===== src/rtl/down_count_timer.sv =====
// Loadable down-counter/timer: counts a stored period to zero on enabled cycles,
// pulses tc on expiry, then stops (one-shot) or reloads the period (periodic).
module down_count_timer #(
  parameter int unsigned WIDTH = 8
) (
  input  logic             Clk,
  input  logic             reset,
  input  logic             load,
  input  logic [WIDTH-1:0] load_value,
  input  logic             restart,
  input  logic             enable,
  input  logic             auto_reload,
  output logic [WIDTH-1:0] count,
  output logic             tc,
  output logic             busy
);

  typedef enum logic {
    IDLE = 1'b0,
    RUN  = 1'b1
  } state_e;

  state_e           state_q, state_d;
  logic [WIDTH-1:0] count_q, count_d;
  logic [WIDTH-1:0] period_q, period_d;
  logic             tc_q, tc_d;

  localparam logic [WIDTH-1:0] ONE = WIDTH'(1);

  always_comb begin
    state_d  = state_q;
    count_d  = count_q;
    period_d = period_q;
    tc_d     = 1'b0;

    if (load) begin
      period_d = load_value;
      count_d  = load_value;
      state_d  = (load_value != '0) ? RUN : IDLE;
    end else if (restart) begin
      count_d = period_q;
      state_d = (period_q != '0) ? RUN : IDLE;
    end else if (state_q == RUN && enable) begin
      if (count_q > ONE) begin
        count_d = count_q - ONE;
      end else if (count_q == ONE) begin
        count_d = '0;
        tc_d    = 1'b1;
        if (!auto_reload) state_d = IDLE;
      end else begin
        // The zero cycle of a periodic run: reload, or stop if the mode was switched to one-shot.
        if (auto_reload) count_d = period_q;
        else             state_d = IDLE;
      end
    end
  end

  always_ff @(posedge Clk or posedge reset) begin
    if (reset) begin
      state_q  <= IDLE;
      count_q  <= '0;
      period_q <= '0;
      tc_q     <= 1'b0;
    end else begin
      state_q  <= state_d;
      count_q  <= count_d;
      period_q <= period_d;
      tc_q     <= tc_d;
    end
  end

  assign count = count_q;
  assign tc    = tc_q;
  assign busy  = (state_q == RUN);

endmodule


===== config.mk =====
export PLATFORM = ihp-sg13g2
export DESIGN_NAME = down_count_timer
export DESIGN_NICKNAME = d
export VERILOG_FILES = /design/src/rtl/down_count_timer.sv
export SDC_FILE = /design/constraint.sdc
export NUM_CORES = 1
export LEC_CHECK = 0
export ABC_CLOCK_PERIOD_IN_PS = 2300
export BUFFER_PORTS_ARGS = -buffer_cell sg13g2_buf_1
export CAP_MARGIN = 20
export CORE_AREA = 25 25 88 91
export DETAILED_ROUTE_END_ITERATION = 8
export DIE_AREA = 0 0 113 116
export PLACE_DENSITY = 0.79
export SLEW_MARGIN = 5
export SYNTH_ARGS = -nofsm -noshare
export SYNTH_HDL_FRONTEND = slang
export SYNTH_SLANG_ARGS = --single-unit

===== constraint.sdc =====
create_clock -name Clk -period 2.3 [get_ports Clk]
set_clock_uncertainty 0.15 [all_clocks]
set_input_delay 0 -clock Clk [delete_from_list [all_inputs] [get_ports Clk]]
set_output_delay 0 -clock Clk [all_outputs]
set_load 0.01 [all_outputs]

# Word level (Yosys, flattened, before mapping)
# Index checks and enable logic that the tools add are counted.
# op_classes
n_addsub,1
n_lt_le_gt_ge,1
eq_ne,3
mux,18
n_reduce_logical,7
# op_table
cell,n
$mux 8,6
$reduce_bool 8->1,2
$mux 1,12
$eq 8x1->1 const B,1
$gt 8x1->1 const B,1
$sub 8x1->8 const B,1
$ne 3x3->1 const B,2
$reduce_bool 5->1,1
$reduce_and 3->1,1
$reduce_bool 3->1,1
$reduce_and 2->1,1
$logic_and 1x1->1,1
# word_totals
ff_bits,18
in_bits,14
out_inout_bits,10
word_cells,34

# Logic depth before layout (Yosys ltp)
# Gate-level depths: netlist of run 1.
# logic_depth
ltp_word,6
depth_mapped,7

# Least setup slack after synthesis of run 1
# OpenSTA, ideal clock, no wires.
# synth_path
kind,reg-to-reg
from,register count_q[4] (netlist: count[4])
to,register count_q[4] (netlist: count[4])
arrival_time_ns,0.893
setup_slack_ns,1.128
stages_incl_launch_ff,7
n_path_buf,1
period_less_slack_ns,1.172
path_cell_list,dfrbpq_1 > or4_1 > nor2_2 > a21o_1 > buf_8 > a21oi_1 > a22oi_1
# synth_between
elab_chain_len,6
word_cells_on_any_way,10
cone_classes,add/sub: 1; order compare: 1; eq/ne: 1; mux: 5; reduce/logical: 2
# synth_rtl
element,line,rtl
"start, declared",24,"logic [WIDTH-1:0] count_q, count_d;"
"start signal, assigned",66,count_q <= count_d;
branches (longest 6 deep; another with $sub 8x1->8),n/a,
# Several ways; the timed one is not identified. The select of a mux whose other input is x is not followed.
# A chain may end at the register's enable or synchronous reset.

# Worst setup path after layout of run 1
# layout_path
from,register count_q[4] (netlist: count[4])
to,register state_q (netlist: busy)
# layout_between
elab_chain_len,3
# layout_rtl
element,line,rtl
$gt 8x1->1,44,if (count_q > ONE) begin
$ne 3x3->1 (no line),n/a,
$reduce_and 3->1 (no line),n/a,
"end signal, assigned",65,state_q <= state_d;
"end, declared",23,"state_e state_q, state_d;"
# Every way passes these cells.

==> results by group, run 1 <==
Finish
  • Fill count: between 200 and 250
  • Most frequent cells in the layout: buf_1, dfrbpq_1, dlygate4sd3_1
  • Share of layout cells above drive strength 1: between 4 and 5%
  • Fin nets: between 150 and 200
  • Antenna diode count: 0
  • Commonest non-fill, non-tap cell in the layout: buf_1
  • Synth-to-Final Area Change: 26.39%

Clock network
  • Post-CTS sizing: 0
  • CTS tree: done
  • H-tree Lvls: 2
  • Clk sink count: 18
  • Root buffer cell: buf_2
  • TritonCTS buffer count: 5
  • Reg clk slew, reported paths: 0.06 ns
  • Post CTS Setup Buffer Count: 0
  • CTS max path bufs: 2
  • Worst skew pair latency: around 0.2 ns

STA
  • Max-fanout violation count: 0
  • RSZ-0062 raised after global routing: false
  • Least-Margin Pin Slew: 0.3054 ns
  • Hold Slack: 0.02364 ns
  • Max-slew violations: 0
  • Final hold violation count: 0
  • Fmax: 0.6744 GHz
  • Final setup viols: 0
  • Fin crit period: between 1 and 1.5 ns
  • Tcrit/Tclk final: between 60% and 70%
  • Headroom to the max-slew limit: a little under 90%
  • Post-Route Setup TNS: 0 ns

Detailed routing
  • Drt via density: roughly 6.5
  • DR pass1 iterations: 4
  • DR iter-0 viols: between 100 and 150
  • ANT nets after route: 0
  • Final WL: ~4300 um
  • Wire length per cell: approximately 26 um
  • DRC viols: 0
  • Vias: around 1100

Global route
  • GRT Metal3 Usage: 6.607%
  • Largest net degree at the start of global routing: 9
  • Initial antenna violation count: 0
  • Metal2 usage: ~14%
  • GRT Metal4 Usage: less than 1%
  • Number of global-route vias before repair: between 1000 and 1500
  • GRT Overall Usage: around 5%
  • GRT Max-Usage Layer: Metal2
  • Total global routing overflow: 0
  • First-pass GRT wire length: 6926 um

Place
  • Input/output buffers: 23
  • GPL Wtd Cong: 0.4881
  • Hpwl dp: ~3200 um

Yosys
  • Distinct cells, synth: 26
  • Synth Register Bits: 18
  • Simple-gate share of the synthesized area: between 20% and 30%
  • Seq/Total Area, Yosys: 47.51%
  • Post-synthesis area per instance: 16.14 um2
  • Syn Inst Count: 115
  • Mux contribution to synthesized area: under 10%
  • Post-Syn Area: ~1900 um2
  • Syn Nets: about 130
  • Largest family of logic cells by synthesized area: simple AND/OR/NAND/NOR gates
  • Compound-cell area share of the yosys netlist: approximately 17%
  • Yosys Warn Count: 1
  • XOR/XNOR Fraction of Synth Area: under 10%

Worst setup path
  • Worst path max stage delay: roughly 0.38 ns
  • Critical path cell sequence: nor4_1 -> nand4_1 -> nand3_1 -> o21ai_1 -> dlygate4sd3_1
  • CP startpoint: count[4]$_DFFE_PP0P_
  • CP Launch Type: flop
  • CP Data Arrival Time: between 1 and 1.5 ns
  • Crit path to: busy$_DFFE_PP0P_
  • Reg2Reg Capture Point: busy$_DFFE_PP0P_
  • Critical path capture point type: flop
  • Setup CP Type: flop to flop
  • RR Startpoint: count[4]$_DFFE_PP0P_
  • Required time worst endpoint: 2.24 ns
  • Critical Path Slowest Stage Cell: dlygate4sd3_1
  • R2R setup slack: 0.82 ns
  • Reg2reg path depth: 5
  • Crit-path max FO: 7

Die
  • FP Rows: 17
  • DIE AREA: 13110 um2
  • Tap Cells: 0
  • Core footprint: ~4000 um2
  • Die H: 116 um
  • Initial Util: 46.29%
  • Die width: ~110 um
  • Boundary Pins: 24

Min path
  • Hold Path Class: input pin to flop
  • Hold Path Depth: 4
  • Hold wc startpoint: auto_reload

Run
  • Max Cap Viol: 0

Pwr
  • Clock share of power: about 16%
  • Register share of total power: 65.8%
  • Sw frac: between 20% and 30%
  • Comb pwr share: 18.1%
  • PwrDens: 313.9 nW/um2
  • Leak: around 0.12 uW
  • NetSw: 167.1 uW
  • Max rail drop VDD: approximately 2.2 mV
  • Internal power: between 500 and 600 uW

Outcome
  • Outcome: finished, final reports clean
-- final cells by class --
class	count	area, um2	area share, %
clock buffer	5	45.36	1.933
inverter	9	48.99	2.088
clock inverter	2	10.89	0.4640
sequential	18	881.8	37.59
multi-input combinational	84	870.9	37.12
timing repair buffer	46	488.1	20.80
-- what timing repair did --
| action | CTS | global route |
|---|---|---|
| endpoints found under the hold margin | 20 | 0 |
| endpoints found under the setup margin | 0 | 0 |
| hold buffers | 17 | 0 |
-- metrics by stage --
| stage | utilization [%] | cell area (um2) | power (uW) | setup slack (ns) | instances |
|---|---|---|---|---|---|
| final | 58.51 | 2346 | 736.3 | 0.8172 | 164 |
| after global routing | 58.51 | 2346 | 770.9 | 0.7282 | 164 |
| after CTS | 58.51 | 2346 | 739.1 | 0.8340 | 164 |
| after detailed placement | 50.18 | 2012 | 601.6 | 1.014 | 140 |
| after global placement | 50.18 | 2012 | 598.4 | 1.047 | 140 |
| after floorplan | - | 1856 | 557.1 | 1.128 | 115 |
-- power groups by stage --
stage / Clock [uW] / Combinational [uW] / Sequential, uW
2_1_floorplan: 0 / 66.9 / 490
3_3_place_gp: 0 / 110 / 488
3_5_place_dp: 0 / 112 / 490
4_1_cts: 122 / 133 / 484
5_1_grt: 134 / 149 / 488
6_report: 119 / 133 / 484
-- flip-flops by register name (all words and copies together), names as in the netlist --
register  cells
busy          1
period_q      8
count         8
tc            1
-- worst max-delay path, delay by kind of cell (launching register included) --
| kind | cells | cell delay [ns] |
|---|---|---|
| and+or+nand+nor | 3 | 0.56 |
| buffers and inverters | 1 | 0.38 |
| DFF | 1 | 0.25 |
| AOI/OAI and AO/OA | 1 | 0.05 |
-- kinds of logic (layout without fill, tap and decap cells) --
| group | after synthesis | count (layout) |
|---|---|---|
| DFF | 18 | 18 |
| AOI/OAI and AO/OA | 32 | 32 |
| muxes | 7 | 7 |
| and+or+nand+nor | 43 | 43 |
| xor gates and xnor gates | 2 | 2 |
| buffers and inverters | 13 | 62 |
-- per-layer routing --
layer	wire length (um)	vias up
Metal1	-	525
Metal2	2275	500
Metal3	1712	47
Metal4	275	0
Metal5	0	-
-- worst min path at each step --
stage,slack [ns],to
global route,0.03,count[1]$_DFFE_PP0P_
CTS,0.02,count[2]$_DFFE_PP0P_
global placement,0.03,tc$_DFF_PP0_
floorplan,-0.06,tc$_DFF_PP0_
finish,0.02,count[2]$_DFFE_PP0P_
detailed placement,0.05,tc$_DFF_PP0_
-- cell usage after synthesis --
library cell,count,area [um2]
mux2_1,7,127.0
buf_8,1,23.59
a21oi_2,1,14.52
o21ai_1,13,117.9
xnor2_1,2,29.03
buf_2,1,9.072
nor2_2,1,10.89
and2_1,1,9.072
or3_1,1,12.70
nor2_1,8,58.06
dfrbpq_1,18,881.8
and4_1,1,14.52
nand2_1,7,50.80
nand3_1,4,36.29
nand2b_1,2,18.14
nor3_1,7,63.50
inv_1,9,48.99
buf_4,1,14.52
a22oi_1,6,65.09
or4_1,3,43.55
a21oi_1,10,90.72
nor4_1,4,43.55
buf_1,1,7.258
nand4_1,2,21.77
nor2b_1,2,18.14
a21o_1,2,25.40
Note: power is estimated with default switching activity, not from simulation.
==> run 2: changes to the inputs <==
ABC_CLOCK_PERIOD_IN_PS = 1350   (was 2300)
PLACE_DENSITY = 0.82   (was 0.79)
clock period = 1.35 ns   (was 2.3 ns; I/O delays follow)
==> results by group, run 2 (same netlist as run 1, synthesis figures left out) <==
Clock network
  • CTS tree: done (unchanged)
  • Worst skew pair latency: 0.20 ns (about the same)
  • CTS max path bufs: 2 (unchanged)
  • Reg clk slew, reported paths: 0.06 ns (about the same)
  • Root buffer cell: buf_2 (unchanged)
  • TritonCTS buffer count: 5 (unchanged)
  • Clk sink count: 18 (unchanged)
  • H-tree Lvls: 2 (unchanged)

Finish
  • Multi-input gate area: 872.7 um2 (was 870.9 um2)
  • Synth-to-Final Area Change: 23.27% (was 26.39%)
  • Post-route core utilization: 57.06% (was 58.51%)
  • Storage element area: 881.8 um2 (unchanged)
  • Commonest non-fill, non-tap cell in the layout: buf_1 (unchanged)
  • Share of layout cells above drive strength 1: 5.521% (was 4.268%)
  • Most frequent cells in the layout: buf_1, dfrbpq_1, o21ai_1 (was buf_1, dfrbpq_1, dlygate4sd3_1)
  • Fin nets: 177 (was 178)
  • Antenna diode count: 0 (unchanged)
  • Fill count: 214 (was 228)

Die
  • Initial Util: 46.29% (unchanged)
  • Die H: 116 um (unchanged)
  • Die width: 113 um (unchanged)
  • DIE AREA: 13110 um2 (unchanged)
  • FP Rows: 17 (unchanged)
  • Tap Cells: 0 (unchanged)
  • Boundary Pins: 24 (unchanged)
  • Core footprint: 4010 um2 (unchanged)

Detailed routing
  • DRC viols: 0 (unchanged)
  • Wire length per cell: 26.53 um (was 25.99 um)
  • ANT nets after route: 0 (unchanged)
  • Final WL: 4324 um (was 4262 um)
  • Vias: 1070 (was 1072)
  • DR iter-0 viols: 90 (was 118)
  • DR pass1 iterations: 4 (unchanged)
  • Drt via density: 6.564 (was 6.537)

Worst setup path
  • Worst path top cell family by delay: simple AND/OR/NAND/NOR gates (unchanged)
  • Critical path capture point type: flop (unchanged)
  • Critical Path Slowest Stage Cell: or4_1 (was dlygate4sd3_1)
  • CP Data Arrival Time: 1.13 ns (was 1.42 ns)
  • Setup CP Type: flop to flop (unchanged)
  • Worst path max stage delay: 0.30 ns (was 0.38 ns)
  • Critical path cell sequence: or4_1 -> o21ai_1 -> buf_2 -> a22oi_1 -> o21ai_1 (was nor4_1 -> nand4_1 -> nand3_1 -> o21ai_1 -> dlygate4sd3_1)
  • RR Startpoint: count[3]$_DFFE_PP0P_ (was count[4]$_DFFE_PP0P_)
  • Crit path depth: 5 (unchanged)
  • Required time worst endpoint: 1.26 ns (was 2.24 ns)
  • CP Launch Type: flop (unchanged)
  • Worst path bufs/invs: 1 (unchanged)
  • Reg2reg path depth: 5 (unchanged)
  • Crit-path max FO: 6 (was 7)
  • CP startpoint: count[3]$_DFFE_PP0P_ (was count[4]$_DFFE_PP0P_)
  • Most used cell, CP: o21ai_1

STA
  • Tcrit/Tclk final: 90.24% (was 64.47%)
  • Hold Slack: 0.007422 ns (was 0.02364 ns)
  • Final setup viols: 0 (unchanged)
  • Fin crit period: 1.218 ns (was 1.483 ns)
  • Final hold violation count: 0 (unchanged)
  • Headroom to the max-slew limit: 89.80% (was 87.82%)
  • Post-Route Setup TNS: 0 ns (unchanged)
  • RSZ-0062 raised after global routing: false (unchanged)
  • Least-Margin Pin Slew: 0.2556 ns (was 0.3054 ns)
  • Max-slew violations: 0 (unchanged)
  • Max-fanout violation count: 0 (unchanged)
  • Final WS setup: 0.1317 ns (was 0.8172 ns)
  • Fmax: 0.8208 GHz (was 0.6744 GHz)

Global route
  • Initial antenna violation count: 0 (unchanged)
  • First-pass GRT wire length: 6775 um (was 6926 um)
  • GRT Overall Usage: 4.830% (was 4.877%)
  • Largest net degree at the start of global routing: 9 (unchanged)
  • Number of global-route vias before repair: 1039 (was 1074)
  • Total global routing overflow: 0 (unchanged)

Place
  • Input/output buffers: 23 (unchanged)
  • GPL Wtd Cong: 0.4947 (was 0.4881)
  • Setup WS pre-CTS: 0.09644 ns (was 1.014 ns)
  • Hpwl dp: 3216 um (was 3214 um)

Min path
  • Hold wc startpoint: load (was auto_reload)
  • Hold Path Depth: 2 (was 4)
  • Hold Path Class: input pin to flop (unchanged)

Pwr
  • Max rail drop VDD: 3.157 mV (was 2.183 mV)
  • PwrDens: 544.7 nW/um2 (was 313.9 nW/um2)
  • Leak: 0.1220 uW (was 0.1166 uW)

Outcome
  • Outcome: finished, final reports clean (unchanged)

Run
  • Max Cap Viol: 0 (unchanged)
[run 2: changes by cell type in the layout (fill, tap and decap cells not counted)]
| cell | previous run | this run |
|---|---|---|
| dlygate4sd3_1 | 17 | 11 |
| buf_2 | 5 | 6 |
| buf_1 | 29 | 33 |
| a21o_1 | 2 | 1 |
| a21o_2 | 0 | 1 |
[run 2: through the flow]
step,cells,total power [uW],cell area [um2]
2_1_floorplan,115,949.2,1856
3_3_place_gp,144,1025,2041
3_5_place_dp,144,1032,2041
4_1_cts,162,1242,2277
5_1_grt,163,1309,2288
6_report,163,1246,2288
[run 2: cell type report]
class,instances,area share [%]
Clock buffer,5,1.983
Clock inverter,2,0.4758
Inverter,9,2.141
Multi-Input combinational cell,84,38.14
Sequential cell,18,38.54
Timing Repair Buffer,45,18.72
[run 2: repair_timing]
item                                    CTS  global route
gates resized for setup                   0             1
setup buffers                             0             1
hold buffers                             11             0
endpoints found under the setup margin    0             3
hold endpoints to repair                 17             0
[run 2: path summary, 6_finish.rpt]
check / slack [ns] / end
setup / recovery: 0.13 / count[6]$_DFFE_PP0P_
hold / removal: 0.007 / period_q[0]$_DFFE_PP0P_
setup reg to reg: 0.13 / count[6]$_DFFE_PP0P_
hold reg to reg: 0.17 / tc$_DFF_PP0_
max in group asynchronous: 0.46 / busy$_DFFE_PP0P_
min in group asynchronous: 0.26 / period_q[3]$_DFFE_PP0P_
[run 2: worst reg2reg max path, delay by kind of cell, from the launching register on]
| family | cells | stage delay (ns) |
|---|---|---|
| DFF | 1 | 0.22 |
| and+or+nand+nor | 1 | 0.30 |
| AOI/OAI and AO/OA | 3 | 0.29 |
| buffers and inverters | 1 | 0.13 |
[run 2: per-layer routing]
layer	global-route usage, %	vias up	wire length, um
Metal5	0	-	0
Metal4	0.1406	0	319
Metal3	7.223	54	1848
Metal2	12.48	493	2156
Metal1	-	523	-
[run 2: power breakdown]
part	switching [uW]	internal (uW)	total, uW
Sequential	38.9	782	821
Combinational	126	102	228
Clock	119	78.1	198
==> run 3: changes to the inputs <==
SETUP_SLACK_MARGIN = 0.5   (was default)
==> results by group, run 3 (same netlist as run 1, synthesis figures left out) <==
Outcome
  • Outcome: complete, but fails checks (was finished, final reports clean)
  • Failing checks: negative hold slack

Detailed routing
  • DR iter-0 viols: 189 (was 90)
  • ANT nets after route: 0 (unchanged)
  • DR pass1 iterations: 4 (unchanged)
  • Wire length per cell: 27.80 um (was 26.53 um)
  • Vias: 1155 (was 1070)
  • DRC viols: 0 (unchanged)
  • Drt via density: 6.715 (was 6.564)
  • Final WL: 4782 um (was 4324 um)

Worst setup path
  • RR Startpoint: count[1]$_DFFE_PP0P_ (was count[3]$_DFFE_PP0P_)
  • Reg2Reg Capture Point: count[3]$_DFFE_PP0P_ (was count[6]$_DFFE_PP0P_)
  • Critical path cell sequence: or4_1 -> nor2_2 -> a21o_2 -> a21oi_1 -> a22oi_1 (was or4_1 -> o21ai_1 -> buf_2 -> a22oi_1 -> o21ai_1)
  • Setup CP Type: flop to flop (unchanged)
  • Worst path max stage delay: 0.26 ns (was 0.30 ns)
  • R2R setup slack: 0.14 ns (was 0.13 ns)
  • Reg2reg path depth: 5 (unchanged)
  • Crit-path max FO: 8 (was 6)
  • Required time worst endpoint: 1.27 ns (was 1.26 ns)
  • CP Data Arrival Time: 1.12 ns (was 1.13 ns)
  • CP Launch Type: flop (unchanged)
  • Critical Path Slowest Stage Cell: or4_1 (unchanged)
  • Critical path capture point type: flop (unchanged)

Clock network
  • Clk sink count: 18 (unchanged)
  • Root buffer cell: buf_2 (unchanged)
  • CTS tree: done (unchanged)
  • Hold-fix buffers, CTS: 11 (unchanged)
  • H-tree Lvls: 2 (unchanged)
  • TritonCTS buffer count: 5 (unchanged)
  • CTS max path bufs: 2 (unchanged)
  • Worst skew pair latency: 0.21 ns (was 0.20 ns)
  • Reg clk slew, reported paths: 0.07 ns (was 0.06 ns)

Pwr
  • PwrDens: 543.9 nW/um2 (was 544.7 nW/um2)
  • Max rail drop VDD: 2.956 mV (was 3.157 mV)
  • Leak: 0.1142 uW (was 0.1220 uW)
  • Total Power: 1300 uW (was 1246 uW)

Place
  • GPL Wtd Cong: 0.4901 (was 0.4947)
  • Setup WS pre-CTS: 0.1084 ns (was 0.09644 ns)
  • Hpwl dp: 3211 um (was 3216 um)
  • Input/output buffers: 23 (unchanged)
  • Placed inst area: 2038 um2 (was 2041 um2)

STA
  • Tcrit/Tclk final: 89.43% (was 90.24%)
  • Max-fanout violation count: 0 (unchanged)
  • Max-slew violations: 0 (unchanged)
  • Headroom to the max-slew limit: 89.94% (was 89.80%)
  • Fin crit period: 1.207 ns (was 1.218 ns)
  • Final hold violation count: 5 (was 0)
  • Final setup viols: 0 (unchanged)
  • Hold Slack: -0.09995 ns (was 0.007422 ns)
  • RSZ-0062 raised after global routing: true (was false)
  • Post-Route Setup TNS: 0 ns (unchanged)
  • Final WS setup: 0.1427 ns (was 0.1317 ns)
  • Fmax: 0.8283 GHz (was 0.8208 GHz)
  • Least-Margin Pin Slew: 0.2522 ns (was 0.2556 ns)

Global route
  • GRT Metal3 Usage: 7.615% (was 7.223%)
  • First-pass GRT wire length: 7603 um (was 6775 um)
  • Metal2 usage: 13.89% (was 12.48%)
  • Number of global-route vias before repair: 1145 (was 1039)
  • GRT Metal4 Usage: 0.6329% (was 0.1406%)
  • Total global routing overflow: 0 (unchanged)
  • Initial antenna violation count: 0 (unchanged)
  • Largest net degree at the start of global routing: 9 (unchanged)
  • GRT Max-Usage Layer: Metal2 (unchanged)
  • GRT Overall Usage: 5.362% (was 4.830%)

Finish
  • Antenna diode count: 0 (unchanged)
  • Fin nets: 185 (was 177)
  • Share of layout cells above drive strength 1: 13.95% (was 5.521%)
  • Synth-to-Final Area Change: 28.74% (was 23.27%)
  • Commonest non-fill, non-tap cell in the layout: buf_1 (unchanged)
  • Post-route core utilization: 59.59% (was 57.06%)
  • Most frequent cells in the layout: buf_1, o21ai_1, inv_1, dlygate4sd3_1 (was buf_1, dfrbpq_1, o21ai_1)
  • Final instance area: 2390 um2 (was 2288 um2)
  • Fill count: 218 (was 214)

Die
  • Core footprint: 4010 um2 (unchanged)
  • Die H: 116 um (unchanged)
  • Boundary Pins: 24 (unchanged)
  • FP Rows: 17 (unchanged)
  • Initial Util: 46.29% (unchanged)
  • Tap Cells: 0 (unchanged)
  • Die width: 113 um (unchanged)
  • DIE AREA: 13110 um2 (unchanged)

Min path
  • Hold Path Class: input pin to flop (unchanged)
  • Hold worst-path end: period_q[1]$_DFFE_PP0P_ (was period_q[0]$_DFFE_PP0P_)
  • Hold wc startpoint: load_value[1] (was load)
  • Hold Path Depth: 3 (was 2)

Run
  • Max Cap Viol: 0 (unchanged)
[run 3: layer usage]
layer   part of all wire [%]  wire [um]  up-vias
Metal4                    10        492        4
Metal2                    50       2383      520
Metal3                    40       1896       89
Metal5                  0.19          9        -
Metal1                     -          -      542
[run 3: cell type report]
class	instances	area, um2	area share (%)
clock inverter	2	10.89	0.4556
multi-input combinational	84	887.2	37.13
timing repair buffer	53	493.5	20.65
inverter	9	48.99	2.050
sequential	18	896.3	37.51
clock buffer	6	52.62	2.202
[run 3: per-stage QoR]
stage	hold slack [ns]	instances
final	-0.09995	172
after global routing	-0.08644	172
after CTS	-0.09936	166
after detailed placement	0.04040	143
after global placement	0.03678	143
after floorplan	-0.05541	115
[run 3: worst max-delay path by stage]
| stage | startpoint | end | slack [ns] | depth (start not counted) |
|---|---|---|---|---|
| 5_1_grt | count[1]$_DFFE_PP0P_ | count[6]$_DFFE_PP0P_ | 0.10 | 5 |
| 4_1_cts | count[1]$_DFFE_PP0P_ | count[4]$_DFFE_PP0P_ | 0.21 | 5 |
| 6_report | count[1]$_DFFE_PP0P_ | count[3]$_DFFE_PP0P_ | 0.14 | 5 |
| 2_1_floorplan | count[3]$_DFFE_PP0P_ | count[4]$_DFFE_PP0P_ | 0.22 | 6 |
| 3_5_place_dp | count[3]$_DFFE_PP0P_ | count[6]$_DFFE_PP0P_ | 0.11 | 4 |
| 3_3_place_gp | count[3]$_DFFE_PP0P_ | count[5]$_DFFE_PP0P_ | 0.12 | 5 |
[run 3: power by group]
part           total (uW)  internal, uW  switching [uW]
combinational         250           113             137
sequential            829           791            37.8
clock                 220          86.5             134
total                1300           991             308
[run 3: repair_timing]
item	4_1_cts	5_1_grt
gates cloned	0	0
resized for setup	9	5
endpoints found under the setup margin	11	13
endpoints found under the hold margin	21	4
pin swaps	5	5
setup buffers	4	6
[run 3: worst max-delay path, delay by kind of cell, from the launching register on]
| family | cells | cell delay (ns) |
|---|---|---|
| DFF | 1 | 0.22 |
| and+or+nand+nor | 2 | 0.38 |
| AOI/OAI and AO/OA | 3 | 0.32 |
